[src/rtl/icache_pkg.sv]
// Shared constants and state encoding for the instruction-cache sequencer.
package icache_pkg;

    // Geometry shared with the 4-way instruction cache
    localparam int unsigned ICACHE_ADDR_W = 20;
    localparam int unsigned WORD_W        = 32;
    localparam int unsigned LINE_BYTES    = 4;
    localparam int unsigned OFFSET_W      = $clog2(LINE_BYTES);

    typedef enum logic [2:0] {
        ST_IDLE   = 3'd0,
        ST_LOOKUP = 3'd1,
        ST_CHECK  = 3'd2,
        ST_MREQ   = 3'd3,
        ST_FILL   = 3'd4
    } state_e;

    // Width of a counter that must be able to reach timeout-1 (at least 1 bit)
    function automatic int unsigned wd_width(input int unsigned timeout);
        return (timeout < 2) ? 1 : $clog2(timeout + 1);
    endfunction

endpackage

[src/rtl/icache_ctrl_sat_counter.sv]
// Saturating up-counter with synchronous clear; sticks at all-ones.
module sat_counter #(
    parameter int unsigned W = 8
) (
    input  logic         i_clk,
    input  logic         i_rst,
    input  logic         i_clr,
    input  logic         i_inc,
    output logic [W-1:0] o_count
);

    logic [W-1:0] r_count;

    // Count up on inc, hold at all-ones, clear on request
    always_ff @(posedge i_clk or posedge i_rst) begin
        if (i_rst) begin
            r_count <= '0;
        end else if (i_clr) begin
            r_count <= '0;
        end else if (i_inc && (r_count != '1)) begin
            r_count <= r_count + W'(1);
        end
    end

    assign o_count = r_count;

endmodule

[src/rtl/icache_ctrl.sv]
// Fetch-side sequencer: cache lookup, miss refill from memory, critical-word
// forward, hit/miss statistics and a memory-response watchdog.
module icache_ctrl
    import icache_pkg::*;
#(
    parameter int unsigned ADDR_W  = ICACHE_ADDR_W,
    parameter int unsigned TIMEOUT = 255,
    parameter int unsigned CNT_W   = 32
) (
    input  logic              CLK,
    input  logic              RST,
    input  logic              req_valid,
    input  logic [ADDR_W-1:0] req_addr,
    output logic              req_ready,
    output logic              instr_valid,
    output logic [WORD_W-1:0] instr,
    output logic              cache_read_en,
    output logic              cache_fetch,
    output logic [ADDR_W-1:0] cache_read_addr,
    output logic [ADDR_W-1:0] cache_write_addr,
    output logic [WORD_W-1:0] cache_write_data,
    input  logic              cache_miss,
    input  logic [WORD_W-1:0] cache_rdata,
    output logic              mem_req,
    output logic [ADDR_W-1:0] mem_addr,
    input  logic              mem_ack,
    input  logic [WORD_W-1:0] mem_rdata,
    output logic              mem_err,
    output logic [CNT_W-1:0]  hit_count,
    output logic [CNT_W-1:0]  miss_count
);

    localparam int unsigned WD_W    = wd_width(TIMEOUT);
    localparam int unsigned TO_LAST = (TIMEOUT == 0) ? 0 : TIMEOUT - 1;

    state_e              r_state;
    logic [ADDR_W-1:0]   r_addr_q;
    logic [WORD_W-1:0]   r_data_q;
    logic [WORD_W-1:0]   r_instr;
    logic                r_instr_valid;
    logic                r_req_ready;
    logic                r_read_en;
    logic                r_fetch;
    logic                r_mem_req;
    logic                r_mem_err;

    logic [ADDR_W-1:0]   w_addr_aligned;
    logic                w_hit;
    logic                w_miss;
    logic                w_in_mreq;
    logic                w_wd_inc;
    logic [WD_W-1:0]     w_wd_count;
    logic                w_wd_expired;

    // Word-align the incoming fetch address (byte offset is don't-care)
    assign w_addr_aligned = req_addr & ~ADDR_W'(LINE_BYTES - 1);

    assign w_in_mreq    = (r_state == ST_MREQ);
    assign w_hit        = (r_state == ST_CHECK) && !cache_miss;
    assign w_miss       = (r_state == ST_CHECK) &&  cache_miss;
    assign w_wd_inc     = w_in_mreq && !mem_ack;
    // Last waiting cycle reached with no ack; a zero TIMEOUT never expires
    assign w_wd_expired = (TIMEOUT != 0) && w_in_mreq && !mem_ack
                          && (w_wd_count == WD_W'(TO_LAST));

    sat_counter #(.W(CNT_W)) u_hit_cnt (
        .i_clk   (CLK),
        .i_rst   (RST),
        .i_clr   (1'b0),
        .i_inc   (w_hit),
        .o_count (hit_count)
    );

    sat_counter #(.W(CNT_W)) u_miss_cnt (
        .i_clk   (CLK),
        .i_rst   (RST),
        .i_clr   (1'b0),
        .i_inc   (w_miss),
        .o_count (miss_count)
    );

    // Watchdog counts waiting MREQ cycles; held at zero elsewhere
    sat_counter #(.W(WD_W)) u_wd_cnt (
        .i_clk   (CLK),
        .i_rst   (RST),
        .i_clr   (!w_in_mreq),
        .i_inc   (w_wd_inc),
        .o_count (w_wd_count)
    );

    // Sequencer: state and all control outputs registered together
    always_ff @(posedge CLK or posedge RST) begin
        if (RST) begin
            r_state       <= ST_IDLE;
            r_addr_q      <= '0;
            r_data_q      <= '0;
            r_instr       <= '0;
            r_instr_valid <= 1'b0;
            r_req_ready   <= 1'b1;
            r_read_en     <= 1'b0;
            r_fetch       <= 1'b0;
            r_mem_req     <= 1'b0;
            r_mem_err     <= 1'b0;
        end else begin
            r_instr_valid <= 1'b0;
            r_read_en     <= 1'b0;
            r_fetch       <= 1'b0;
            case (r_state)
                ST_IDLE: begin
                    if (req_valid) begin
                        r_addr_q    <= w_addr_aligned;
                        r_read_en   <= 1'b1;
                        r_req_ready <= 1'b0;
                        r_state     <= ST_LOOKUP;
                    end
                end
                ST_LOOKUP: begin
                    r_state <= ST_CHECK;
                end
                ST_CHECK: begin
                    if (!cache_miss) begin
                        r_instr       <= cache_rdata;
                        r_instr_valid <= 1'b1;
                        r_req_ready   <= 1'b1;
                        r_state       <= ST_IDLE;
                    end else begin
                        r_mem_req <= 1'b1;
                        r_state   <= ST_MREQ;
                    end
                end
                ST_MREQ: begin
                    if (mem_ack) begin
                        r_data_q  <= mem_rdata;
                        r_mem_req <= 1'b0;
                        r_fetch   <= 1'b1;
                        r_state   <= ST_FILL;
                    end else if (w_wd_expired) begin
                        r_mem_req     <= 1'b0;
                        r_mem_err     <= 1'b1;
                        r_instr       <= '0;
                        r_instr_valid <= 1'b1;
                        r_req_ready   <= 1'b1;
                        r_state       <= ST_IDLE;
                    end
                end
                ST_FILL: begin
                    // Forward the refilled word directly, no second lookup
                    r_instr       <= r_data_q;
                    r_instr_valid <= 1'b1;
                    r_req_ready   <= 1'b1;
                    r_state       <= ST_IDLE;
                end
                default: begin
                    r_mem_req   <= 1'b0;
                    r_req_ready <= 1'b1;
                    r_state     <= ST_IDLE;
                end
            endcase
        end
    end

    assign req_ready        = r_req_ready;
    assign instr_valid      = r_instr_valid;
    assign instr            = r_instr;
    assign cache_read_en    = r_read_en;
    assign cache_fetch      = r_fetch;
    assign cache_read_addr  = r_addr_q;
    assign cache_write_addr = r_addr_q;
    assign cache_write_data = r_data_q;
    assign mem_req          = r_mem_req;
    assign mem_addr         = r_addr_q;
    assign mem_err          = r_mem_err;

endmodule

[config.mk]
export PLATFORM = ihp-sg13g2
export DESIGN_NAME = icache_ctrl
export DESIGN_NICKNAME = d
export VERILOG_FILES = /design/src/rtl/icache_pkg.sv /design/src/rtl/icache_ctrl_sat_counter.sv /design/src/rtl/icache_ctrl.sv
export SDC_FILE = /design/constraint.sdc
export NUM_CORES = 1
export LEC_CHECK = 0
export ABC_AREA = 1
export BUFFER_PORTS_ARGS = -buffer_cell sg13g2_buf_2
export CORE_UTILIZATION = 25
export DETAILED_ROUTE_END_ITERATION = 6
export PLACE_DENSITY_LB_ADDON = 0.2
export SLEW_MARGIN = 25
export SYNTH_ARGS = -nofsm -noshare
export SYNTH_HDL_FRONTEND = slang
export SYNTH_SLANG_ARGS = --single-unit
[constraint.sdc]
create_clock -name CLK -period 6.5 [get_ports CLK]
set_clock_uncertainty 0.15 [all_clocks]
set_input_delay 1.625 -clock CLK [delete_from_list [all_inputs] [get_ports CLK]]
set_output_delay 1.625 -clock CLK [all_outputs]
set_load 0.01 [all_outputs]
### After elaboration in Yosys (flattened, before gate mapping)

Index checks and enable logic that the tools add are counted.

| storage, ports and cells | value |
|---|---|
| register bits | 163 |
| word-level logic and storage cells | 81 |

| operators by class | value |
|---|---|
| $add $sub $neg | 3 |
| eq/ne operators | 15 |
| multiplexer cells | 28 |
| bitwise logic cells | 3 |
| reductions and logical operators | 19 |

Operator list:

| kind | number |
|---|---|
| 32-bit two-way mux | 3 |
| 32-bit case mux with 3 select lines | 1 |
| 32-bit by 1-bit adder with 32-bit output (second input constant) | 2 |
| 32-bit inequality test (second input constant) | 2 |
| 8-bit two-way mux | 2 |
| 1-bit two-way mux | 14 |
| 3-bit case mux with 4 select lines | 1 |
| 3-bit two-way mux | 3 |
| 8-bit by 1-bit adder with 8-bit output (second input constant) | 1 |
| 8-bit equality test (second input constant) | 1 |
| 2-bit inequality test (second input constant) | 4 |
| 8-bit inequality test (second input constant) | 1 |
| 1-bit logical AND | 7 |
| 3-bit by 2-bit equality test with 1-bit output (second input constant) | 2 |
| 1-bit case mux with 3 select lines | 2 |
| 2-bit AND reduction | 3 |
| 3-bit AND reduction | 2 |
| 5-bit AND reduction | 1 |
| 2-bit by 1-bit inequality test with 1-bit output (second input constant) | 2 |
| 1-bit case mux with 4 select lines | 1 |
| 4-bit AND reduction | 1 |
| 3-bit by 1-bit equality test with 1-bit output (second input constant) | 1 |
| 3-bit equality test (second input constant) | 1 |
| 3-bit logical NOT | 1 |
| other kinds (6) | 9 |

### Depth between registers and ports, before layout

Gate-level depths: netlist of run 1.

| depth | value |
|---|---|
| word-level depth | 6 |
| gate-level depth with buffers | 17 |
| depth with buffers taken out | 16 |

### Modules after synthesis

A second synthesis of run 1 with hierarchy kept.

| second synthesis, totals | value |
|---|---|
| cells, all modules | 1031 |
| area, all modules | 15384.3 um^2 |

By module, submodules not included:

| module | times used | cells an instance | area each (um^2) | sequential area each (um^2) |
|---|---|---|---|---|
| icache_ctrl | 1 | 455 | 7789.2 | 4458.0 |
| sat_counter (u_hit_cnt ...) | 2 | 259 | 3392.9 | 1567.6 |
| sat_counter (u_wd_cnt) | 1 | 58 | 809.2 | 391.9 |

### Worst setup path before layout of run 1

OpenSTA, ideal clock, no wires.

| path | value |
|---|---|
| path kind | in2reg |
| from | input cache_miss |
| to | register u_miss_cnt.r_count[12] (netlist: u_miss_cnt.o_count[12]) |
| data arrival time | 2.502 ns |
| required time | 6.222 ns |
| path slack | 3.720 ns |
| cell stages on the path | 8 |
| cells stage by stage | nor2_1 nor3_1 nand2_1 nor2_1 nand2_2 buf_16 buf_16 o21ai_1 |

| between the ends | value |
|---|---|
| cells in the longest elaborated chain, start to end | 2 |

RTL lines:

| element | line | RTL |
|---|---|---|
| from (decl) | icache_ctrl.sv:22 | `input logic cache_miss,` |
| 1-bit logical AND | icache_ctrl.sv:60 | `assign w_miss = (r_state == ST_CHECK) && cache_miss;` |
| 1-bit logical AND | icache_ctrl_sat_counter.sv:20 | `end else if (i_inc && (r_count != '1)) begin` |
| to (signal assigned) | icache_ctrl_sat_counter.sv:21 | `r_count <= r_count + W'(1);` |
| to (decl) | icache_ctrl_sat_counter.sv:12 | `logic [W-1:0] r_count;` |

Every way passes these cells.
A chain may end at the register's enable or synchronous reset.

### Worst setup path in the final report of run 1

| path | value |
|---|---|
| from | register u_miss_cnt.r_count[0] (netlist: u_miss_cnt.o_count[0]) |
| to | register u_miss_cnt.r_count[5] (netlist: u_miss_cnt.o_count[5]) |

| between the ends | value |
|---|---|
| cells in the longest elaborated chain, start to end | 2 |
| elaborated cells on any way between the ends | 3 |

RTL lines:

| element |
|---|
| branches (longest 2 deep; another with 32-bit by 1-bit adder with 32-bit output) |

Several ways; the timed one is not identified.

==> reports/results.txt, run 1 <==
status: complete, but fails checks
failing checks: max-fanout violations
post-synthesis xor/xnor area fraction: 0.0322
Routed Wire Length: 32.4 mm
portion of total power attributed to sequential cells: 0.492
Crit path required time: 6580 ps
final hold vios: 0
DRC viols: 0
main combinational cell family by area after synthesis: simple AND/OR/NAND/NOR gates
Worst R2R End: u_miss_cnt.o_count[5]
HP Class: reg -> reg
global-route wire length before repair: 47.9 mm
RSZ-0062 raised after global routing: no
Rows: 62
Max transition margin: 0.756
post-layout total power: 4.06 mW
initial antenna violation count: 0
mean post-synth cell area: 18.0 um2
CTS Hold Bufs: 0
endpoint class of the critical path: register
Tcrit/Tclk final: 0.554
Max Cap Viol: 0
FF-to-FF setup slack: 2900 ps
Final HPWL DP: 25.2 mm
register area: 7990 um2
mux cell area share after synthesis: 0.0648
Synth Cell Area: 14000 um2
max-fanout violation count: 1
vias: 6142
Synth Warn #: 1
layout cell share with drive strength beyond 1: 0.307
DR WL/cell: 29.4 um
Via density: 5.58
vias in the first global route: 6671
Port-buffer cells: 274
Die Y: 272 um
Clock power frac: 0.268
Mapped Cells: 778
Post-Place Cells: 1048
Int Power: 3.02 mW
Sink Count: 163
fmax: 0.278 GHz
Critical Path AT: 3680 ps
Skew-Pair Late Insertion Delay: 370 ps
Initial DRT Pass Iterations: 4
CP Class: reg -> reg
switching pwr: 1.04 mW
Synth top area share: 0.571
die area: 73800 um2
Lkg Pwr: 2450 nW
I/O pin cnt: 283
post-synthesis register bit count: 163
core area: 55300 um2
n_taps: 0
area growth from synthesis to layout: 26.9%
post-layout minimum cycle time: 3600 ps
Final setup viols: 0
pin count of the biggest net entering global routing: 17
synth unique cells: 33
Die X: 272 um
CP endpoint: u_miss_cnt.o_count[5]
fin cells: 1100
worst-path fanout max: 8
Final nets: 1188
cells on worst reg2reg path: 17
Comb pwr share: 0.240
clock transition at the registers of the reported paths: 30 ps
setup TNS: 0 ps
Crit. Startpoint: u_miss_cnt.o_count[0]
switching part of the total: 0.255
placer congestion estimate: 0.520
Initial Util: 0.253
multi-input combinational cell area: 4870 um2
CTS tree: built
Simple-Gate Fraction of Synth Area: 0.150
DRT iter0 DRCs: 253
Remaining Overflow, GRT: 0
Final Max Tran Viols: 0
crit path launch type: register
H-tree Lvls: 5
leading post-synthesis cells by cell area: dfrbpq_1 (57%), mux2_1 (6.5%), o21ai_1 (5.8%)
fillers: 3667
Worst Tran Pin Value: 612 ps
Clock Tree Buf Depth: 3
All-Layer GR Usage: 0.0565
Ant. Diodes: 0
sequential fraction of the synthesis area: 0.571
RR Startpoint: u_miss_cnt.o_count[0]
Hold WS: 138 ps
Compound-Gate Fraction of Synth Area: 0.101
PD cells: 228 nW/um2
post-CTS setup buffers: 0
total CTS buffers: 49
Post-CTS Resized: 0
Util after Layout: 0.321
root buffer cell: buf_8
worst vdd ir: 2.08 mV
number of routed nets with antenna violations: 0
largest area contributor in the netlist: dfrbpq_1
kinds of logic after synthesis:
logic type	count (synthesis)
AOI/OAI and AO/OA	148
xor gates and xnor gates	31
buffers and inverters	141
DFF	163
muxes	50
other	1
and+or+nand+nor	244
routing by layer:
metal	vias to the layer above	routed length, um	global-route usage
Metal1	3350	-	-
Metal2	2769	17400	0.135
Metal3	23	14800	0.0943
Metal4	0	191	0
Metal5	-	0	0
critical path, cell delays in order, from the launching register on:
cell and delay [ps]:
dfrbpq_1 240, nand3_1 180, nor2_2 130, nand4_1 220, nor3_2 200, nand4_1 260, nor3_2 170, nand4_1 290
nor3_2 200, nand4_1 310, nor3_2 140, nand3_1 170, nand2_2 110, buf_1 180, buf_1 190, buf_1 200
nand2_1 80, o21ai_1 50
registers in the layout, indices dropped and copies added, names as in the netlist:
signal / cells
cache_fetch: 1
cache_read_addr: 18
cache_read_en: 1
cache_write_data: 32
instr: 32
instr_valid: 1
mem_err: 1
mem_req: 1
r_state: 3
req_ready: 1
u_hit_cnt.o_count: 32
u_miss_cnt.o_count: 32
u_wd_cnt.o_count: 8
synthesized netlist by cell type, drive strengths merged:
| master | n |
|---|---|
| nand2 | 112 |
| mux2 | 50 |
| a21oi | 23 |
| nor4 | 3 |
| tielo | 1 |
| xnor2 | 25 |
| nor3 | 21 |
| nand2b | 12 |
| a21o | 1 |
| o21ai | 89 |
| or2 | 1 |
| buf | 79 |
| xor2 | 6 |
| nor2 | 37 |
| a22oi | 32 |
| nand3b | 5 |
| a221oi | 3 |
| inv | 62 |
| nand3 | 24 |
| and2 | 2 |
| nor2b | 10 |
| dfrbpq | 163 |
| nand4 | 15 |
| and3 | 2 |
stage by stage:
stage	worst slack (ps)	cell area [um2]
after global placement	2890	16200
final	2900	17800
after floorplan	1740	14000
after CTS	2820	17800
after detailed placement	2850	16200
after global routing	2420	17800
power by group through the flow:
stage          Combinational [mW]  Clock [mW]  Sequential [mW]
2_1_floorplan               0.523           0             2.05
3_3_place_gp                0.989           0             2.01
3_5_place_dp                0.990           0             2.01
4_1_cts                     0.994        1.12             2.00
5_1_grt                      1.08        1.17             2.03
6_report                    0.974        1.09             2.00
layout by cell type, fill, tap and decap left out, types with 11 or more instances in the layout:
master and n:
nor3_1 11, a22oi_1 32, a21oi_1 23, buf_16 16
nand3_1 24, buf_2 274, inv_1 64, nand2_1 110
buf_8 33, o21ai_1 89, buf_1 70, nand2b_1 12
nor2_1 36, mux2_1 50, nand4_1 15, xnor2_1 25
dfrbpq_1 163
final cells by class:
cell class / instances / share of cell area
sequential: 163 / 0.450
tie: 6 / 0.00245
clock inverter: 3 / 0.000920
clock buffer: 49 / 0.0847
inverter: 62 / 0.0191
multi-input combinational: 473 / 0.274
timing repair buffer: 344 / 0.169
how the worst min path moves through the flow:
stage                        startpoint                  end  depth (start not counted)
detailed placement             instr[4]             instr[4]                          2
finish                         instr[4]             instr[4]                          2
floorplan           u_wd_cnt.o_count[5]  u_wd_cnt.o_count[5]                          2
CTS                 u_wd_cnt.o_count[5]  u_wd_cnt.o_count[5]                          2
global placement              instr[19]            instr[19]                          2
global route                  instr[19]            instr[19]                          2
No activity file was read; power rests on OpenSTA's default activity.
==> run 2: changes to the inputs <==
--- a/config.mk
+++ b/config.mk
@@ -5,7 +5,7 @@
 export SDC_FILE = /design/constraint.sdc
 export NUM_CORES = 1
 export LEC_CHECK = 0
-export ABC_AREA = 1
+export ABC_AREA = 0
 export BUFFER_PORTS_ARGS = -buffer_cell sg13g2_buf_2
 export CORE_UTILIZATION = 25
 export DETAILED_ROUTE_END_ITERATION = 6
==> constraint.sdc (replaced) <==
create_clock -name CLK -period 3.6 [get_ports CLK]
set_clock_uncertainty 0.15 [all_clocks]
set_input_delay 0.9 -clock CLK [delete_from_list [all_inputs] [get_ports CLK]]
set_output_delay 0.9 -clock CLK [all_outputs]
set_load 0.01 [all_outputs]
==> run 2 against run 1 <==
- the run still ends with max-fanout violations unresolved
- synthesized area down 2.1%
- routed wire length is 1.2% higher
- register-to-register slack got worse by 1200 ps
- sequential share of layout area grew 0.99 points
- die area fell by 1.9%
- count of clock-buffer cells in the layout unchanged
- sequential power rose by 71%
- first-iteration DRC count down 14%
- global-route usage rose by 0.22 points
- combinational power increased by 47%
- non-clock buffer count is 4 lower
- cell area down 2.2%
==> reports/results.txt, run 2 <==
Sink Count: 163
I/O pin cnt: 283
critical path's slowest cell: a22oi_1
Routed Wire Length: 32.7 mm
Final nets: 1079
initial antenna violation count: 0
post-route setup slack: 1640 ps
Synth Warn #: 1
post-synthesis register bit count: 163
placer congestion estimate: 0.520
DR WL/cell: 33.0 um
CP top delay family: buffers and inverters
layout cell share with drive strength beyond 1: 0.343
Via density: 5.80
Metal2 Routed Length: 17.4 mm
largest area contributor in the netlist: dfrbpq_1
Rows: 61
worst-path fanout max: 8
RSZ-0062 raised after global routing: no
highest cell delay on the worst timing path: 280 ps
DRT iter0 DRCs: 217
Synth Cell Area: 13700 um2
Metal4 Use GR: 0
Ant. Diodes: 0
total CTS buffers: 49
Tcrit/Tclk final: 0.546
most common cell after layout, fill and taps aside: buf_2
final hold vios: 0
Design Area, Final: 17400 um2
commonest cells after routing, fill and taps aside: buf_2 (275), dfrbpq_1 (163), buf_1 (63), mux2_1 (56), nand2_1 (52)
sequential fraction of the synthesis area: 0.583
endpoint class of the critical path: register
Util after Layout: 0.322
Metal2 Usage GRT: 0.140
Worst Tran Pin Value: 558 ps
CTS Hold Bufs: 0
GR peak layer: Metal2
vias in the first global route: 6215
Post-CTS Resized: 0
PD cells: 392 nW/um2
Crit path required time: 3690 ps
Port-buffer cells: 274
status: complete, but fails checks
setup TNS: 0 ps
fmax: 0.509 GHz
Post-Place Cells: 939
Primary FF master, synth: dfrbpq_1
fin cells: 991
vias: 5743
Remaining Overflow, GRT: 0
Final HPWL DP: 25.7 mm
area growth from synthesis to layout: 26.9%
DP Worst Slack: 1210 ps
Final Max Tran Viols: 0
clock transition at the registers of the reported paths: 30 ps
Max Cap Viol: 0
CP Buf/Inv Count: 4
Synth top area share: 0.583
mean post-synth cell area: 20.1 um2
register area: 7990 um2
n_taps: 0
Skew-Pair Late Insertion Delay: 370 ps
H-tree Lvls: 5
pin count of the biggest net entering global routing: 17
DRC viols: 0
Mapped Cells: 683
CP Class: in -> reg
most frequent CP cell: buf_1
global-route wire length before repair: 48.3 mm
Metal3 routed WL: 15.2 mm
most common cell in the netlist: dfrbpq_1
Final setup viols: 0
failing checks: max-fanout violations
Critical Path AT: 2050 ps
Die X: 269 um
crit path launch type: input port
number of routed nets with antenna violations: 0
Clock Tree Buf Depth: 3
Lkg Pwr: 2390 nW
worst vdd ir: 4.42 mV
Initial DRT Pass Iterations: 4
CP Cell Sequence: buf_2, o21ai_1, a22oi_1, buf_1, buf_1, buf_1, nand2_1, o21ai_1
root buffer cell: buf_8
HP Class: reg -> reg
synth unique cells: 35
leading post-synthesis cells by cell area: dfrbpq_1 (58%), mux2_1 (7.4%), xnor2_1 (5.2%)
DR WL Metal4: 112 um
post-layout total power: 6.80 mW
fillers: 3536
CTS tree: built
Metal3 Use GR: 0.0988
Hold WS: 131 ps
Initial Util: 0.254
max-fanout violation count: 1
multi-input combinational cell area: 4770 um2
post-layout minimum cycle time: 1960 ps
Die Y: 269 um
Placed Area: 15900 um2
All-Layer GR Usage: 0.0587
die area: 72400 um2
top post-synthesis cells by count: dfrbpq_1 (163), mux2_1 (56), buf_1 (52), nand2_1 (52), xnor2_1 (49)
Max transition margin: 0.777
core area: 53900 um2
post-CTS setup buffers: 0
run 2: cell count changes after synthesis, moves of 16 or more:
cell / previous run / this run
and2_1: 2 / 18
buf_2: 1 / 18
inv_1: 61 / 13
nand2_1: 110 / 52
xnor2_1: 25 / 49
nand4_1: 15 / 36
o21ai_1: 89 / 38
run 2: path summary, 6_finish.rpt:
path,from,to,slack (ps),depth (start not counted)
max in group asynchronous,RST,u_miss_cnt.o_count[1],1840,6
worst min-delay path,instr[26],instr[26],130,2
worst max-delay path,cache_miss,instr[28],1640,8
worst min register to register,instr[26],instr[26],130,2
min in group asynchronous,RST,u_hit_cnt.o_count[25],670,2
worst max register to register,r_state[2],instr[28],1650,9
run 2: power breakdown:
part	switching (mW)	internal, mW	total [mW]
Clock	0.635	1.32	1.96
Sequential	0.248	3.17	3.42
Combinational	0.724	0.702	1.43
Total	1.61	5.19	6.80
run 2: per-layer routing:
layer,up-vias,share of wire
Metal1,3079,-
Metal2,2635,0.53
Metal3,29,0.46
Metal4,0,0.0034
Metal5,-,0
run 2: worst min-delay path: stages (launching register included):
cell	delay [ps]
dfrbpq_1	180
nand2_1	40
o21ai_1	40
run 2: layout make-up:
class | instances | share of cell area
inverter | 13 | 0.00418
tie | 6 | 0.00251
timing repair buffer | 340 | 0.172
multi-input combinational | 417 | 0.275
sequential | 163 | 0.460
clock buffer | 49 | 0.0866
clock inverter | 3 | 0.000940
run 2: cell families after synthesis:
kind of cell,count (synthesis),synth area share
multiplexers,56,0.0742
buffers and inverters,102,0.0681
flip-flops,163,0.583
other,1,0.000530
AND/OR/NAND/NOR,221,0.154
XOR/XNOR,54,0.0572
AO/OA/AOI/OAI,86,0.0624
==> run 3: changes to the inputs <==
==> constraint.sdc (replaced) <==
create_clock -name CLK -period 1.7 [get_ports CLK]
set_clock_uncertainty 0.15 [all_clocks]
set_input_delay 0.425 -clock CLK [delete_from_list [all_inputs] [get_ports CLK]]
set_output_delay 0.425 -clock CLK [all_outputs]
set_load 0.01 [all_outputs]
==> run 3 against run 2 <==
- the flow still finishes with violations (max-fanout violations)
- hold slack worse by 35 ps
- register-to-register slack worse by 1500 ps
- power up 110%
- sequential share of layout area down 0.83 points
- clock power up 110%
- highest routed layer unchanged
- first-iteration DRC count up 11%
- largest cell class unchanged
- cell area up 1.8%
- setup slack worse by 1500 ps
- sequential cell count unchanged
- combinational power up 120%
==> reports/results.txt, run 3 (same netlist as run 2, synthesis figures left out) <==
status: complete, but fails checks
failing checks: max-fanout violations
Rows: 61
number of routed nets with antenna violations: 0
Skew-Pair Late Insertion Delay: 370 ps
max-fanout violation count: 1
DRC viols: 0
Ant. Diodes: 0
final hold vios: 0
core area: 53900 um2
Crit path required time: 1790 ps
die area: 72400 um2
DRT iter0 DRCs: 241
initial antenna violation count: 0
Critical Path AT: 1640 ps
Final Max Tran Viols: 0
HP Class: in -> reg
Final setup viols: 0
CP Class: reg -> reg
root buffer cell: buf_8
Lkg Pwr: 2370 nW
Via density: 5.72
Max Cap Viol: 0
fmax: 0.648 GHz
layout cell share with drive strength beyond 1: 0.358
worst vdd ir: 12.1 mV
endpoint class of the critical path: register
post-layout minimum cycle time: 1540 ps
commonest cells after routing, fill and taps aside: buf_2 (298), dfrbpq_1 (163), buf_1 (68), mux2_1 (56), nand2_1 (52)
placer congestion estimate: 0.513
setup TNS: 0 ps
fin cells: 1022
RR Startpoint: u_hit_cnt.o_count[8]
Worst R2R End: u_hit_cnt.o_count[25]
Post-Place Cells: 969
Final HPWL DP: 26.1 mm
I/O pin cnt: 283
Die Y: 269 um
vias: 5848
Initial Util: 0.254
Worst Tran Pin Value: 279 ps
pin count of the biggest net entering global routing: 17
Final nets: 1110
area growth from synthesis to layout: 29.2%
Placed Area: 16200 um2
n_taps: 0
Port-buffer cells: 274
Initial DRT Pass Iterations: 4
Hold WS: 95.7 ps
PD cells: 819 nW/um2
global-route wire length before repair: 49.1 mm
register area: 7990 um2
CTS Hold Bufs: 0
DR WL/cell: 32.6 um
Design Area, Final: 17700 um2
multi-input combinational cell area: 4770 um2
cells on worst reg2reg path: 6
Routed Wire Length: 33.3 mm
clock transition at the registers of the reported paths: 30 ps
fillers: 3567
Die X: 269 um
FF-to-FF setup slack: 160 ps
most common cell after layout, fill and taps aside: buf_2
worst-path fanout max: 7
H-tree Lvls: 5
vias in the first global route: 6432
Tcrit/Tclk final: 0.907
Clock Tree Buf Depth: 3
Post-CTS Resized: 0
Remaining Overflow, GRT: 0
crit path launch type: register
Crit. Startpoint: u_hit_cnt.o_count[8]
CP endpoint: u_hit_cnt.o_count[25]
Max transition margin: 0.889
CTS tree: built
Sink Count: 163
RSZ-0062 raised after global routing: no
total CTS buffers: 49
All-Layer GR Usage: 0.0596
[run 3: area by class of cell]
| cell class | count | area share |
|---|---|---|
| Sequential cell | 163 | 0.451 |
| Tie cell | 6 | 0.00246 |
| Inverter | 13 | 0.00431 |
| Multi-Input combinational cell | 417 | 0.270 |
| Clock inverter | 3 | 0.000923 |
| Clock buffer | 49 | 0.0850 |
| Timing Repair Buffer | 371 | 0.186 |
[run 3: worst min-delay path by stage]
stage	slack (ps)	to	cells past startpoint	start
after CTS	60	cache_read_addr[7]	2	req_addr[7]
after global routing	50	cache_read_addr[7]	2	req_addr[7]
final	100	cache_write_data[27]	2	mem_rdata[27]
after global placement	120	instr[18]	2	instr[18]
after floorplan	130	u_wd_cnt.o_count[7]	2	u_wd_cnt.o_count[7]
after detailed placement	120	instr[17]	2	instr[17]
[run 3: worst max-delay path: stages (launching register included)]
cell and delay (ps):
dfrbpq_1 220, and4_1 240, nand4_1 200, nor2_2 190, buf_1 160, nand4_1 150, xnor2_1 120
[run 3: power by group]
| part | internal [mW] | switching [mW] |
|---|---|---|
| combinational | 1.57 | 1.53 |
| clock | 2.80 | 1.34 |
| sequential | 6.71 | 0.548 |
[run 3: timing repair]
action / 4_1_cts / 5_1_grt
setup buffers: 0 / 1
endpoints found under the setup margin: 0 / 3
endpoints found under the hold margin: 0 / 0
[run 3: per-layer routing]
layer	GRT usage	up-vias	routed length (um)	share of wire
Metal2	0.146	2676	18500	0.55
Metal5	0	-	0	0
Metal4	0	0	110	0.0033
Metal1	-	3147	-	-
Metal3	0.0971	25	14700	0.44
[run 3: metrics by stage]
step,power (mW),utilization,worst slack [ps]
floorplan,8.87,-,161
global placement,10.5,0.300,69.2
detailed placement,10.5,0.300,71.2
CTS,14.7,0.328,103
global route,15.2,0.328,49.4
finish,14.5,0.328,158
